$ cat src/rtl/link_arbiter_mc.sv
// Multi-channel link arbiter: grants one shared 8-bit user bus to one of
// NUM_CH link channels at a time, with round-robin fairness, a per-grant
// burst limit, a timed per-channel flush after RX sessions, and a
// one-cycle release gap between grants.
module link_arbiter_mc #(
  parameter  int NUM_CH       = 4,
  parameter  int BURST_MAX    = 8,
  parameter  int FLUSH_CYCLES = 4,
  localparam int CH_W         = (NUM_CH > 1) ? $clog2(NUM_CH) : 1
) (
  input  logic              clk,
  input  logic              rst,
  input  logic [NUM_CH-1:0] rx_req,
  input  logic [NUM_CH-1:0] tx_req,
  input  logic [NUM_CH-1:0] tx_fifo_full,
  input  logic [NUM_CH-1:0] rx_fifo_empty,
  output logic [NUM_CH-1:0] rx_ack,
  output logic              occupied,
  output logic [CH_W-1:0]   grant_ch,
  output logic              tx_en,
  output logic              rx_rd_en,
  output logic              bus_dir,
  output logic [NUM_CH-1:0] flush
);

  // Shared beat / flush counter sized for the larger of the two limits.
  localparam int CNT_MAX = (BURST_MAX > FLUSH_CYCLES) ? BURST_MAX : FLUSH_CYCLES;
  localparam int CNT_W   = $clog2(CNT_MAX + 1);
  localparam bit BURST_ON = (BURST_MAX > 0);
  localparam logic [CNT_W-1:0] BURST_LAST = CNT_W'((BURST_MAX > 0) ? BURST_MAX - 1 : 0);
  localparam logic [CNT_W-1:0] FLUSH_LAST = CNT_W'(FLUSH_CYCLES - 1);

  // One extra bit so rr_ptr + k never overflows before the modulo fold.
  localparam int PW = CH_W + 1;
  localparam logic [PW-1:0]   NUM_CH_P = PW'(NUM_CH);
  localparam logic [CH_W-1:0] LAST_CH  = CH_W'(NUM_CH - 1);

  typedef enum logic [2:0] {
    IDLE,
    TX,
    RX,
    FLUSH,
    RELEASE
  } state_t;

  state_t              state_q, state_d;
  logic [CH_W-1:0]     grant_q, grant_d;
  logic [CH_W-1:0]     rr_ptr_q, rr_ptr_d;
  logic [CNT_W-1:0]    beat_cnt_q, beat_cnt_d;
  logic                occupied_q, occupied_d;
  logic                bus_dir_q, bus_dir_d;
  logic [NUM_CH-1:0]   rx_ack_q, rx_ack_d;
  logic [NUM_CH-1:0]   flush_q, flush_d;
  logic [NUM_CH-1:0]   grant_oh_d;

  logic [NUM_CH-1:0]   req;
  logic                win_found;
  logic [CH_W-1:0]     win_ch;
  logic [PW-1:0]       cand;

  logic                g_tx_req, g_rx_req, g_full, g_empty;

  assign req      = rx_req | tx_req;
  assign g_tx_req = tx_req[grant_q];
  assign g_rx_req = rx_req[grant_q];
  assign g_full   = tx_fifo_full[grant_q];
  assign g_empty  = rx_fifo_empty[grant_q];

  // Round-robin search: first requester after rr_ptr, folded back below NUM_CH.
  always_comb begin
    win_found = 1'b0;
    win_ch    = '0;
    cand      = '0;
    for (int k = 1; k <= NUM_CH; k++) begin
      cand = {1'b0, rr_ptr_q} + PW'(k);
      if (cand >= NUM_CH_P) begin
        cand = cand - NUM_CH_P;
      end
      if (!win_found && req[cand[CH_W-1:0]]) begin
        win_found = 1'b1;
        win_ch    = cand[CH_W-1:0];
      end
    end
  end

  // Next-state, counters, strobes and the registered Moore outputs' next values.
  always_comb begin
    state_d    = state_q;
    grant_d    = grant_q;
    rr_ptr_d   = rr_ptr_q;
    beat_cnt_d = beat_cnt_q;
    tx_en      = 1'b0;
    rx_rd_en   = 1'b0;

    case (state_q)
      IDLE: begin
        if (win_found) begin
          grant_d    = win_ch;
          rr_ptr_d   = win_ch;
          beat_cnt_d = '0;
          state_d    = rx_req[win_ch] ? RX : TX;
        end
      end
      TX: begin
        tx_en = g_tx_req & ~g_full;
        if (!g_tx_req) begin
          state_d = RELEASE;
        end else if (tx_en) begin
          if (BURST_ON && beat_cnt_q == BURST_LAST) begin
            state_d = RELEASE;
          end else begin
            beat_cnt_d = beat_cnt_q + 1'b1;
          end
        end
      end
      RX: begin
        rx_rd_en = g_rx_req & ~g_empty;
        // Dropping the request ends the session with a flush, even on the
        // same cycle the burst limit would have released it.
        if (!g_rx_req) begin
          state_d    = FLUSH;
          beat_cnt_d = '0;
        end else if (rx_rd_en) begin
          if (BURST_ON && beat_cnt_q == BURST_LAST) begin
            state_d = RELEASE;
          end else begin
            beat_cnt_d = beat_cnt_q + 1'b1;
          end
        end
      end
      FLUSH: begin
        if (beat_cnt_q == FLUSH_LAST) begin
          state_d    = RELEASE;
          beat_cnt_d = '0;
        end else begin
          beat_cnt_d = beat_cnt_q + 1'b1;
        end
      end
      RELEASE: begin
        state_d = IDLE;
      end
      default: begin
        state_d = IDLE;
      end
    endcase

    occupied_d = (state_d == TX) || (state_d == RX) || (state_d == FLUSH);
    // grant_ch reads 0 whenever the bus is not granted.
    if (!occupied_d) begin
      grant_d = '0;
    end
    grant_oh_d          = '0;
    grant_oh_d[grant_d] = 1'b1;
    bus_dir_d = (state_d == RX);
    rx_ack_d  = (state_d == RX)    ? grant_oh_d : '0;
    flush_d   = (state_d == FLUSH) ? grant_oh_d : '0;
  end

  // State and output registers; reset aborts any session with no flush.
  always_ff @(posedge clk or posedge rst) begin
    if (rst) begin
      state_q    <= IDLE;
      grant_q    <= '0;
      rr_ptr_q   <= LAST_CH;
      beat_cnt_q <= '0;
      occupied_q <= 1'b0;
      bus_dir_q  <= 1'b0;
      rx_ack_q   <= '0;
      flush_q    <= '0;
    end else begin
      state_q    <= state_d;
      grant_q    <= grant_d;
      rr_ptr_q   <= rr_ptr_d;
      beat_cnt_q <= beat_cnt_d;
      occupied_q <= occupied_d;
      bus_dir_q  <= bus_dir_d;
      rx_ack_q   <= rx_ack_d;
      flush_q    <= flush_d;
    end
  end

  assign occupied = occupied_q;
  assign grant_ch = grant_q;
  assign bus_dir  = bus_dir_q;
  assign rx_ack   = rx_ack_q;
  assign flush    = flush_q;

endmodule

$ cat config.mk
export PLATFORM = asap7
export DESIGN_NAME = link_arbiter_mc
export DESIGN_NICKNAME = d
export VERILOG_FILES = /design/src/rtl/link_arbiter_mc.sv
export SDC_FILE = /design/constraint.sdc
export NUM_CORES = 1
export LEC_CHECK = 0
export BUFFER_PORTS_ARGS = -buffer_cell BUFx2_ASAP7_75t_R
export CAP_MARGIN = 5
export CORE_MARGIN = 2
export CORE_UTILIZATION = 60
export CORNER = BC
export CTS_CLUSTER_DIAMETER = 10
export DETAILED_ROUTE_END_ITERATION = 6
export PLACE_DENSITY_LB_ADDON = 0.05
export RECOVER_POWER = 25
export SLEW_MARGIN = 15
export SYNTH_ARGS = -nofsm -noshare
export SYNTH_HDL_FRONTEND = slang
export SYNTH_SLANG_ARGS = --single-unit
$ cat constraint.sdc
# times in ps, capacitances in fF
create_clock -name clk -period 495 [get_ports clk]
set_input_delay 0 -clock clk [delete_from_list [all_inputs] [get_ports clk]]
set_output_delay 0 -clock clk [all_outputs]
set_load 1 [all_outputs]
==> flow_metrics.env, run 1 <==
export IMPL_status="completed"
export IMPL_async_reset_ff_share_pct=100.0
export IMPL_crit_path_cell_trace="INVx2 -> AO211x2 -> AO21x1 -> AO32x1 -> AO221x1 -> OA211x2"
export IMPL_ys_warn_count=1
export IMPL_drv_slew=0
export IMPL_crit_type="flip-flop to flip-flop"
export IMPL_worst_setup_path_start_kind="flip-flop"
export IMPL_cts_num_sinks=21
export IMPL_seq_area_frac_synth_pct=33.05
export IMPL_grt_start_max_net_pins=22
export IMPL_layout_drive_gt1_share_pct=34.93
export IMPL_mostFrequentLayoutCell="BUFx2"
export IMPL_setup_violations=0
export IMPL_viasPerCell=6.780
export IMPL_p_clk_share_pct=6.8
export IMPL_finalWeightedCongestion=0.5288
export IMPL_min_period_ps=269.1
export IMPL_cts_buffers=3
export IMPL_netlist_area_um2=24.09
export IMPL_clk_pin_slew_ps=29
export IMPL_r2r_setup_slack_ps=226
export IMPL_p_sw_share_pct=47.05
export IMPL_rows=22
export IMPL_relSlewSlack_pct=59.10
export IMPL_grt_pass1_vias=1616
export IMPL_io_pins=32
export IMPL_highest_layer="M5"
export IMPL_grt_use_total_pct=5.232
export IMPL_crit_path_max_fanout=14
export IMPL_hold_class="input port to asynchronous set/reset pin"
export IMPL_m2_length_um=183
export IMPL_min_period_over_period_pct=54.36
export IMPL_final_setup_tns_ps=0
export IMPL_finalInstanceArea_um2=27.80
export IMPL_drt_first_pass_iters=2
export IMPL_synthFlopType="DFFASRHQNx1"
export IMPL_grt_pass1_wl_um=755
export IMPL_finish_utilization_pct=74.73
export IMPL_layout_nets=248
export IMPL_rsz0062_at_grt="no"
export IMPL_drt_wirelength_per_cell_um=1.758
export IMPL_synth_area_leader_cell="DFFASRHQNx1"
export IMPL_crit_arrival_ps=295
export IMPL_io_buffers=31
export IMPL_die_w_um=10.34
export IMPL_die_h_um=10.34
export IMPL_clockBufferDepth=2
export IMPL_coreArea_um2=37.21
export IMPL_finClkSkew_ps=3.550
export IMPL_dp_hpwl_um=392.3
export IMPL_cp_required_ps=521
export IMPL_worst_slew_pin_transition_ps=130.9
export IMPL_critPathCaptureType="flip-flop"
export IMPL_seqPwrFrac_pct=27.4
export IMPL_power_w=0.0004579
export IMPL_die_area_um2=106.8
export IMPL_critPathSlowestCell="DFFASRHQNx1"
export IMPL_dpl_cell_area_um2=27.43
export IMPL_comb_power_share_pct=65.8
export IMPL_cts_root_buf="BUFx2"
export IMPL_grt_overflow_total=0
export IMPL_cts_tree="built"
export IMPL_max_freq_ghz=3.717
export IMPL_p_sw_w=0.0002155
export IMPL_synth_top_cells_by_area="DFFASRHQNx1 (33%), AO211x2 (5.8%), AO21x1 (4.7%), INVx1 (4.7%), OA211x2 (4.4%)"
export IMPL_drtAntennaViolNets=0
export IMPL_clk_latency_ps=36
export IMPL_synthCells=182
export IMPL_wl_um=480
export IMPL_critPathMaxStageDelay_ps=80
export IMPL_drt_iter0_drc=31
export IMPL_area_growth_pct=15.44
export IMPL_dpl_worst_slack_ps=231.6
export IMPL_powerDensity_nw_per_um2=16470
export IMPL_p_int_w=0.0002425
export IMPL_wl_m4_um=50
export IMPL_cts_resized=0
export IMPL_num_vias=1851
export IMPL_drc=0
export IMPL_htreeDepth=1
export IMPL_start_util_pct=64.73
export IMPL_syn_avg_cell_area_um2=0.1323
export IMPL_hold_violations=0
export IMPL_mostFrequentLayoutCells="BUFx2 (35), INVx1 (26), DFFASRHQNx1 (21), TIEHIx1 (21), AO21x1 (13)"
export IMPL_ys_ff_latch=21
export IMPL_ir_drop_uv=4576
export IMPL_drv_cap=0
export IMPL_p_leak_nw=13.24
export IMPL_m3WireLength_um=231
export IMPL_synth_cell_type_count=36
export IMPL_setup_ws_ps=225.9
export IMPL_antennaDiodeCount=0
export IMPL_synth_top_area_share_pct=33.05
-- routing by layer --
| layer | global-route usage (%) | up-vias |
|---|---|---|
| M1 | - | 720 |
| M2 | 11.31 | 1007 |
| M3 | 10.18 | 110 |
| M4 | 1.969 | 14 |
| M5 | 1.947 | 0 |
| M6 | 0 | 0 |
| M7 | 0 | - |
-- worst max-delay path: cells and delay by family (launching register included) --
kind            cells  cell delay, ps
compound gates      5             142
flops               1              80
buf+inv             1              34
-- area by class of cell --
class | count | area, um^2
clock buffer | 3 | 0.2187
clock inverter | 1 | 0.08748
fill | 221 | 9.404
inverter | 29 | 1.312
multi-input combinational | 122 | 13.69
sequential | 21 | 7.961
tap | 44 | 1.283
tie | 21 | 0.9185
timing repair buffer | 32 | 2.333
-- logic make-up after synthesis --
family                 after synthesis  share of synthesized area, %
flip-flops                          21                         33.05
buffers and inverters               38                         9.927
other                                1                        0.1816
AND/OR/NAND/NOR                     62                         24.76
AO/OA/AOI/OAI                       60                         32.08
-- metrics by stage --
stage | instances | hold WS, ps
floorplan | 202 | 15.58
global placement | 268 | 33.89
detailed placement | 268 | 33.79
CTS | 273 | 3.940
global route | 273 | 5.671
finish | 273 | 3.311
-- registers in the layout, summed over array words and instances, names as in the netlist --
signal / flops
state_q: 3
occupied: 1
beat_cnt_q: 4
flush: 4
bus_dir: 1
rr_ptr_q: 2
grant_ch: 2
rx_ack: 4
-- synth_stat cells (all sizes together) (2+ instances only) --
library cell	count
OR2	7
OR3	5
INV	29
OA211	9
AO221	4
AO211	6
NAND3	2
AOI21	4
AO21	13
NAND2	7
BUF	9
AND2	8
OR4	8
AOI22	2
OA21	6
NOR2	11
OAI21	6
DFFASRHQN	21
AO32	4
AND3	10
AOI211	3
-- power groups by stage --
| stage | logic, W | registers, W | clock network [W] |
|---|---|---|---|
| 6_report | 0.000301 | 0.000125 | 0.0000313 |
| 3_3_place_gp | 0.000294 | 0.000126 | 0 |
| 4_1_cts | 0.000300 | 0.000125 | 0.0000311 |
| 2_1_floorplan | 0.000298 | 0.000112 | 0 |
| 3_5_place_dp | 0.000299 | 0.000127 | 0 |
| 5_1_grt | 0.000314 | 0.000127 | 0.0000334 |
-- repair_timing --
action / CTS / global route
setup buffers: 0 / 0
hold endpoints to repair: 19 / 0
hold buffers: 1 / 0
-- worst paths after layout --
check | startpoint | to | cells after the start
max | grant_ch[0] | rx_ack[2] | 6
min reg2reg | beat_cnt_q[2] | beat_cnt_q[2] | 1
min in group clk | rx_req[0] | state_q[0] | 5
min | rst | beat_cnt_q[2] | 3
max reg2reg | grant_ch[0] | rx_ack[2] | 6
max in group asynchronous | rst | rr_ptr_q[0] | 3
(Power assumes the default switching activity.)
==> run 2, diff against run 1 <==
Settings changed: ABC_AREA set to 1, CORE_UTILIZATION 60 to 58.
Clock period 495 ps to 268 ps, I/O delays scaled along.
==> flow_metrics.env, run 2 <==
export IMPL_io_pins=32
export IMPL_drt_wirelength_per_cell_um=1.606
export IMPL_grt_use_total_pct=5.608
export IMPL_cp_top_family="simple AND/OR/NAND/NOR gates"
export IMPL_area_growth_pct=25.98
export IMPL_drt_first_pass_iters=3
export IMPL_cp_num_buf_inv=2
export IMPL_synth_most_common_cell="INVx1"
export IMPL_synthFlopType="DFFASRHQNx1"
export IMPL_min_period_over_period_pct=103.7
export IMPL_finClkSkew_ps=2.794
export IMPL_p_sw_share_pct=53.20
export IMPL_synth_top_area_share_pct=28.89
export IMPL_p_clk_share_pct=5.4
export IMPL_seqCellArea_um2=7.961
export IMPL_fin_hold_ws_ps=4.641
export IMPL_drv_cap=0
export IMPL_hold_violations=0
export IMPL_mostFrequentLayoutCells="INVx1 (36), BUFx2 (35), BUFx3 (26)"
export IMPL_grt_overflow_total=0
export IMPL_ys_top_cells_by_count="INVx1 (37), OAI21x1 (22), DFFASRHQNx1 (21), NOR2x1 (21)"
export IMPL_fillers=230
export IMPL_p_leak_nw=17.95
export IMPL_multi_input_area_um2=16.84
export IMPL_grt_pass1_vias=1932
export IMPL_critPathCaptureType="flip-flop"
export IMPL_seqPwrFrac_pct=13.8
export IMPL_synth_cell_type_count=31
export IMPL_ir_drop_uv=10230
export IMPL_cts_tree="built"
export IMPL_syn_avg_cell_area_um2=0.1247
export IMPL_ys_warn_count=1
export IMPL_r2r_end="rx_ack[2]"
export IMPL_cp_required_ps=291
export IMPL_netlist_area_um2=27.56
export IMPL_cts_buffers=3
export IMPL_worst_slew_pin_transition_ps=129.4
export IMPL_antennaDiodeCount=0
export IMPL_drt_iter0_drc=38
export IMPL_ys_ff_latch=21
export IMPL_synthCells=221
export IMPL_die_w_um=10.89
export IMPL_rsz0062_at_grt="yes"
export IMPL_crit_path_cell_trace="BUFx6f -> BUFx6f -> XOR2x2 -> NAND3x1 -> AOI21x1 -> NAND2x2 -> NAND2x2 -> NAND3x1 -> AOI21x1 -> NOR2x1 -> AOI21x1 -> AND4x1"
export IMPL_clk_latency_ps=35
export IMPL_wl_um=559
export IMPL_p_int_w=0.0006686
export IMPL_layout_nets=319
export IMPL_drc=0
export IMPL_comb_power_share_pct=80.8
export IMPL_mostFrequentLayoutCell="INVx1"
export IMPL_finish_utilization_pct=78.74
export IMPL_drtAntennaViolNets=0
export IMPL_crit_arrival_ps=301
export IMPL_status="finished, violations left"
export IMPL_critPathMaxStageDelay_ps=49
export IMPL_clockBufferDepth=2
export IMPL_relSlewSlack_pct=59.56
export IMPL_dpl_worst_slack_ps=-9.555
export IMPL_synth_top_cells_by_area="DFFASRHQNx1 (29%), OAI21x1 (9.3%), AOI21x1 (7.2%), NOR2x1 (6.7%), INVx1 (5.9%)"
export IMPL_violations="negative setup slack"
export IMPL_io_buffers=31
export IMPL_hold_class="input port to asynchronous set/reset pin"
export IMPL_synth_area_leader_cell="DFFASRHQNx1"
export IMPL_grt_pass1_wl_um=893
export IMPL_num_vias=2139
export IMPL_crit_type="flip-flop to flip-flop"
export IMPL_viasPerCell=6.147
export IMPL_layout_drive_gt1_share_pct=35.00
export IMPL_reg2reg_from="rr_ptr_q[0]"
export IMPL_cts_num_sinks=21
export IMPL_dp_hpwl_um=465.7
export IMPL_r2r_setup_slack_ps=-10
export IMPL_htreeDepth=1
export IMPL_start_util_pct=62.50
export IMPL_grt_start_max_net_pins=22
export IMPL_setup_ws_ps=-9.959
export IMPL_finalWeightedCongestion=0.5533
export IMPL_critPathSlowestCell="DFFASRHQNx1"
export IMPL_cts_root_buf="BUFx2"
export IMPL_clk_pin_slew_ps=27
export IMPL_drv_slew=0
export IMPL_worst_setup_path_start_kind="flip-flop"
export IMPL_seq_area_frac_synth_pct=28.89
export IMPL_rows=24
export IMPL_powerDensity_nw_per_um2=41150
export IMPL_die_h_um=10.89
export IMPL_crit_path_frequent_cell="AOI21x1"
export IMPL_max_freq_ghz=3.598
export IMPL_setup_violations=10
export IMPL_p_sw_w=0.0007601
export IMPL_r2r_worst_path_cells=12
export IMPL_min_period_ps=278.0
export IMPL_async_reset_ff_share_pct=100.0
export IMPL_power_w=0.001429
export IMPL_crit_path_max_fanout=6
export IMPL_coreArea_um2=44.09
export IMPL_die_area_um2=118.6
run 2: metal layers:
metal / GRT usage, % / wire, um / up-vias
M1: - / - / 858
M2: 13.19 / 217 / 1143
M3: 11.11 / 277 / 117
M4: 1.428 / 49 / 21
M5: 1.262 / 14 / 0
M6: 0 / 0 / 0
M7: 0 / 0 / -
run 2: cell type report:
cell class              count  area share (%)
inverters                  45           6.468
flip-flops and latches     21           22.93
tie cells                  21           2.646
repair buffers             60           14.11
multi-input cells         149           48.51
clock buffers               4           1.302
well taps                  48           4.032
run 2: worst max-delay path by stage:
stage                      endpoint   startpoint  depth (start not counted)  slack [ps]
after floorplan           rx_ack[1]  rr_ptr_q[0]                         13           1
after global placement    rx_ack[0]  rr_ptr_q[0]                         14          -3
after detailed placement   flush[0]  rr_ptr_q[0]                         14         -10
after CTS                  flush[2]  rr_ptr_q[0]                         15         -12
after global routing       flush[3]  rr_ptr_q[0]                         15         -18
final                     rx_ack[2]  rr_ptr_q[0]                         12         -10
run 2: repair_timing:
action	4_1_cts	5_1_grt
setup buffers	1	7
hold buffers	1	0
pin swaps	9	8
hold endpoints to repair	19	0
gates resized for setup	1	4
endpoints found under the setup margin	11	12
run 2: cells by family after synthesis:
family / count (synthesis) / synth area share (%)
buffers and inverters: 50 / 10.26
flip-flops: 21 / 28.89
other: 1 / 0.1587
XOR/XNOR: 3 / 1.746
AND/OR/NAND/NOR: 73 / 28.89
AO/OA/AOI/OAI: 73 / 30.05
run 2: tightest hold or removal path, stage by stage:
cell,delay [ps]
BUFx2,11
BUFx2,12
INVx1,49
run 2: power by group through the flow:
stage | logic (W) | registers (W) | clock network, W
after floorplan | 0.000900 | 0.000193 | 0
after global routing | 0.00120 | 0.000199 | 0.0000813
final | 0.00115 | 0.000197 | 0.0000777
after detailed placement | 0.00108 | 0.000199 | 0
after CTS | 0.00110 | 0.000196 | 0.0000779
after global placement | 0.00107 | 0.000199 | 0
run 2: per-stage QoR:
step,TNS (ps),instance area [um^2],std cells
floorplan,0,28.43,241
global placement,-19.01,33.33,335
detailed placement,-59.98,33.33,335
CTS,-86.98,33.96,341
global route,-155.6,34.72,348
finish,-65.03,34.72,348
==> run 3, diff against run 2 <==
Settings changed: SETUP_SLACK_MARGIN set to 20.0.
==> flow_metrics.env, run 3 (synthesis results as in run 2) <==
export IMPL_finalWeightedCongestion=0.5617
export IMPL_m3WireLength_um=273
export IMPL_io_pins=32
export IMPL_r2r_setup_slack_ps=-12
export IMPL_fin_hold_ws_ps=3.597
export IMPL_cp_required_ps=290
export IMPL_grt_overflow_total=0
export IMPL_layout_nets=320
export IMPL_top_usage_layer="M2"
export IMPL_power_w=0.001422
export IMPL_clockBufferDepth=2
export IMPL_dp_hpwl_um=466.6
export IMPL_clk_latency_ps=35
export IMPL_num_vias=2121
export IMPL_max_freq_ghz=3.575
export IMPL_worst_setup_path_start_kind="flip-flop"
export IMPL_drv_cap=0
export IMPL_status="finished, violations left"
export IMPL_cts_root_buf="BUFx2"
export IMPL_grt_m4_usage_pct=1.162
export IMPL_m2_length_um=227
export IMPL_layout_drive_gt1_share_pct=35.22
export IMPL_p_sw_w=0.0007602
export IMPL_crit_arrival_ps=302
export IMPL_drv_slew=0
export IMPL_setup_ws_ps=-11.69
export IMPL_drt_wirelength_per_cell_um=1.628
export IMPL_p_int_w=0.0006621
export IMPL_drc=0
export IMPL_viasPerCell=6.077
export IMPL_crit_type="flip-flop to flip-flop"
export IMPL_comb_power_share_pct=82.3
export IMPL_area_growth_pct=26.30
export IMPL_rows=24
export IMPL_hold_class="input port to asynchronous set/reset pin"
export IMPL_start_util_pct=62.50
export IMPL_finClkSkew_ps=2.473
export IMPL_ir_drop_uv=9244
export IMPL_mostFrequentLayoutCells="INVx1 (36), BUFx2 (36), BUFx3 (26)"
export IMPL_setup_violations=11
export IMPL_fillers=227
export IMPL_coreArea_um2=44.09
export IMPL_grt_start_max_net_pins=22
export IMPL_powerDensity_nw_per_um2=40870
export IMPL_grt_use_m3_pct=11.47
export IMPL_cts_buffers=3
export IMPL_die_w_um=10.89
export IMPL_critPathCaptureType="flip-flop"
export IMPL_seqPwrFrac_pct=13.8
export IMPL_rsz0062_at_grt="yes"
export IMPL_relSlewSlack_pct=59.21
export IMPL_antennaDiodeCount=0
export IMPL_clk_pin_slew_ps=26
export IMPL_use_m2_pct=13.28
export IMPL_cts_num_sinks=21
export IMPL_grt_use_total_pct=5.793
export IMPL_crit_path_max_fanout=6
export IMPL_p_clk_share_pct=3.9
export IMPL_cts_tree="built"
export IMPL_hold_violations=0
export IMPL_io_buffers=31
export IMPL_die_h_um=10.89
export IMPL_die_area_um2=118.6
export IMPL_htreeDepth=1
export IMPL_drt_first_pass_iters=3
export IMPL_drt_iter0_drc=19
export IMPL_grt_pass1_vias=1930
export IMPL_worst_slew_pin_transition_ps=130.5
export IMPL_wl_m4_um=40
export IMPL_violations="negative setup slack"
export IMPL_min_period_ps=279.7
export IMPL_p_leak_nw=18.04
export IMPL_min_period_over_period_pct=104.4
export IMPL_drtAntennaViolNets=0
export IMPL_wl_um=568
export IMPL_grt_pass1_wl_um=922
export IMPL_p_sw_share_pct=53.45
run 3: cell count changes in the layout (fill, tap and decap cells not counted), sizes merged:
cell	before	now
BUF	64	65
run 3: metal layers:
metal  share of wire, %  vias up
M7                    0        -
M3                   48      108
M5                  4.4        0
M6                    0        0
M2                   40     1130
M1                    -      860
M4                  7.0       23
run 3: path summary, 6_finish.rpt:
path	start	to	cells past startpoint
worst max register to register	rr_ptr_q[0]	rx_ack[3]	14
min in group clk	rx_req[1]	state_q[1]	5
max in group asynchronous	rst	rr_ptr_q[1]	3
worst min register to register	beat_cnt_q[1]	beat_cnt_q[1]	1
worst min-delay path	rst	beat_cnt_q[0]	3
worst max-delay path	rr_ptr_q[0]	rx_ack[3]	14
run 3: layout make-up:
class                           instances  area (um^2)  share of cell area, %
Inverter                               45        2.231                  6.410
Multi-Input combinational cell        149        16.84                  48.39
Tie cell                               21       0.9185                  2.639
Timing Repair Buffer                   61        5.161                  14.83
Sequential cell                        21        7.961                  22.87
Clock buffer                            4       0.2916                 0.8379
Tap cell                               48        1.400                  4.022
run 3: timing repair:
action	CTS	global route
endpoints found under the hold margin	19	0
setup buffers	8	5
endpoints found under the setup margin	13	18
pin swaps	13	18
resized for setup	2	1
hold buffers	1	0
run 3: worst max-delay path, cell delays in order, from the launching register on:
cell	delay, ps
DFFASRHQNx1	50
BUFx6f	22
INVx8	8
OAI21x1	13
NAND2x2	15
NOR2x2	16
BUFx3	17
AOI21x1	9
NOR2x1	9
NOR2x1	16
OAI21x1	11
AOI21x1	13
NOR2x1	13
AOI21x1	22
AND4x1	27
run 3: through the flow:
step	setup TNS, ps	cells	setup WS (ps)	util (%)	area (um^2)
after CTS	-34.50	344	-5.930	77.68	34.25
after detailed placement	-78.68	331	-11.43	74.87	33.01
after global routing	-188.9	349	-20.27	78.94	34.80
after global placement	-33.46	331	-5.913	74.87	33.01
final	-82.29	349	-11.69	78.94	34.80
after floorplan	0	241	1.245	-	28.46
run 3: power by group through the flow:
| stage | registers (W) | logic, W | clock network (W) |
|---|---|---|---|
| global route | 0.000199 | 0.00122 | 0.0000589 |
| detailed placement | 0.000200 | 0.00105 | 0 |
| floorplan | 0.000193 | 0.000904 | 0 |
| CTS | 0.000197 | 0.00112 | 0.0000554 |
| finish | 0.000196 | 0.00117 | 0.0000557 |
| global placement | 0.000199 | 0.00104 | 0 |
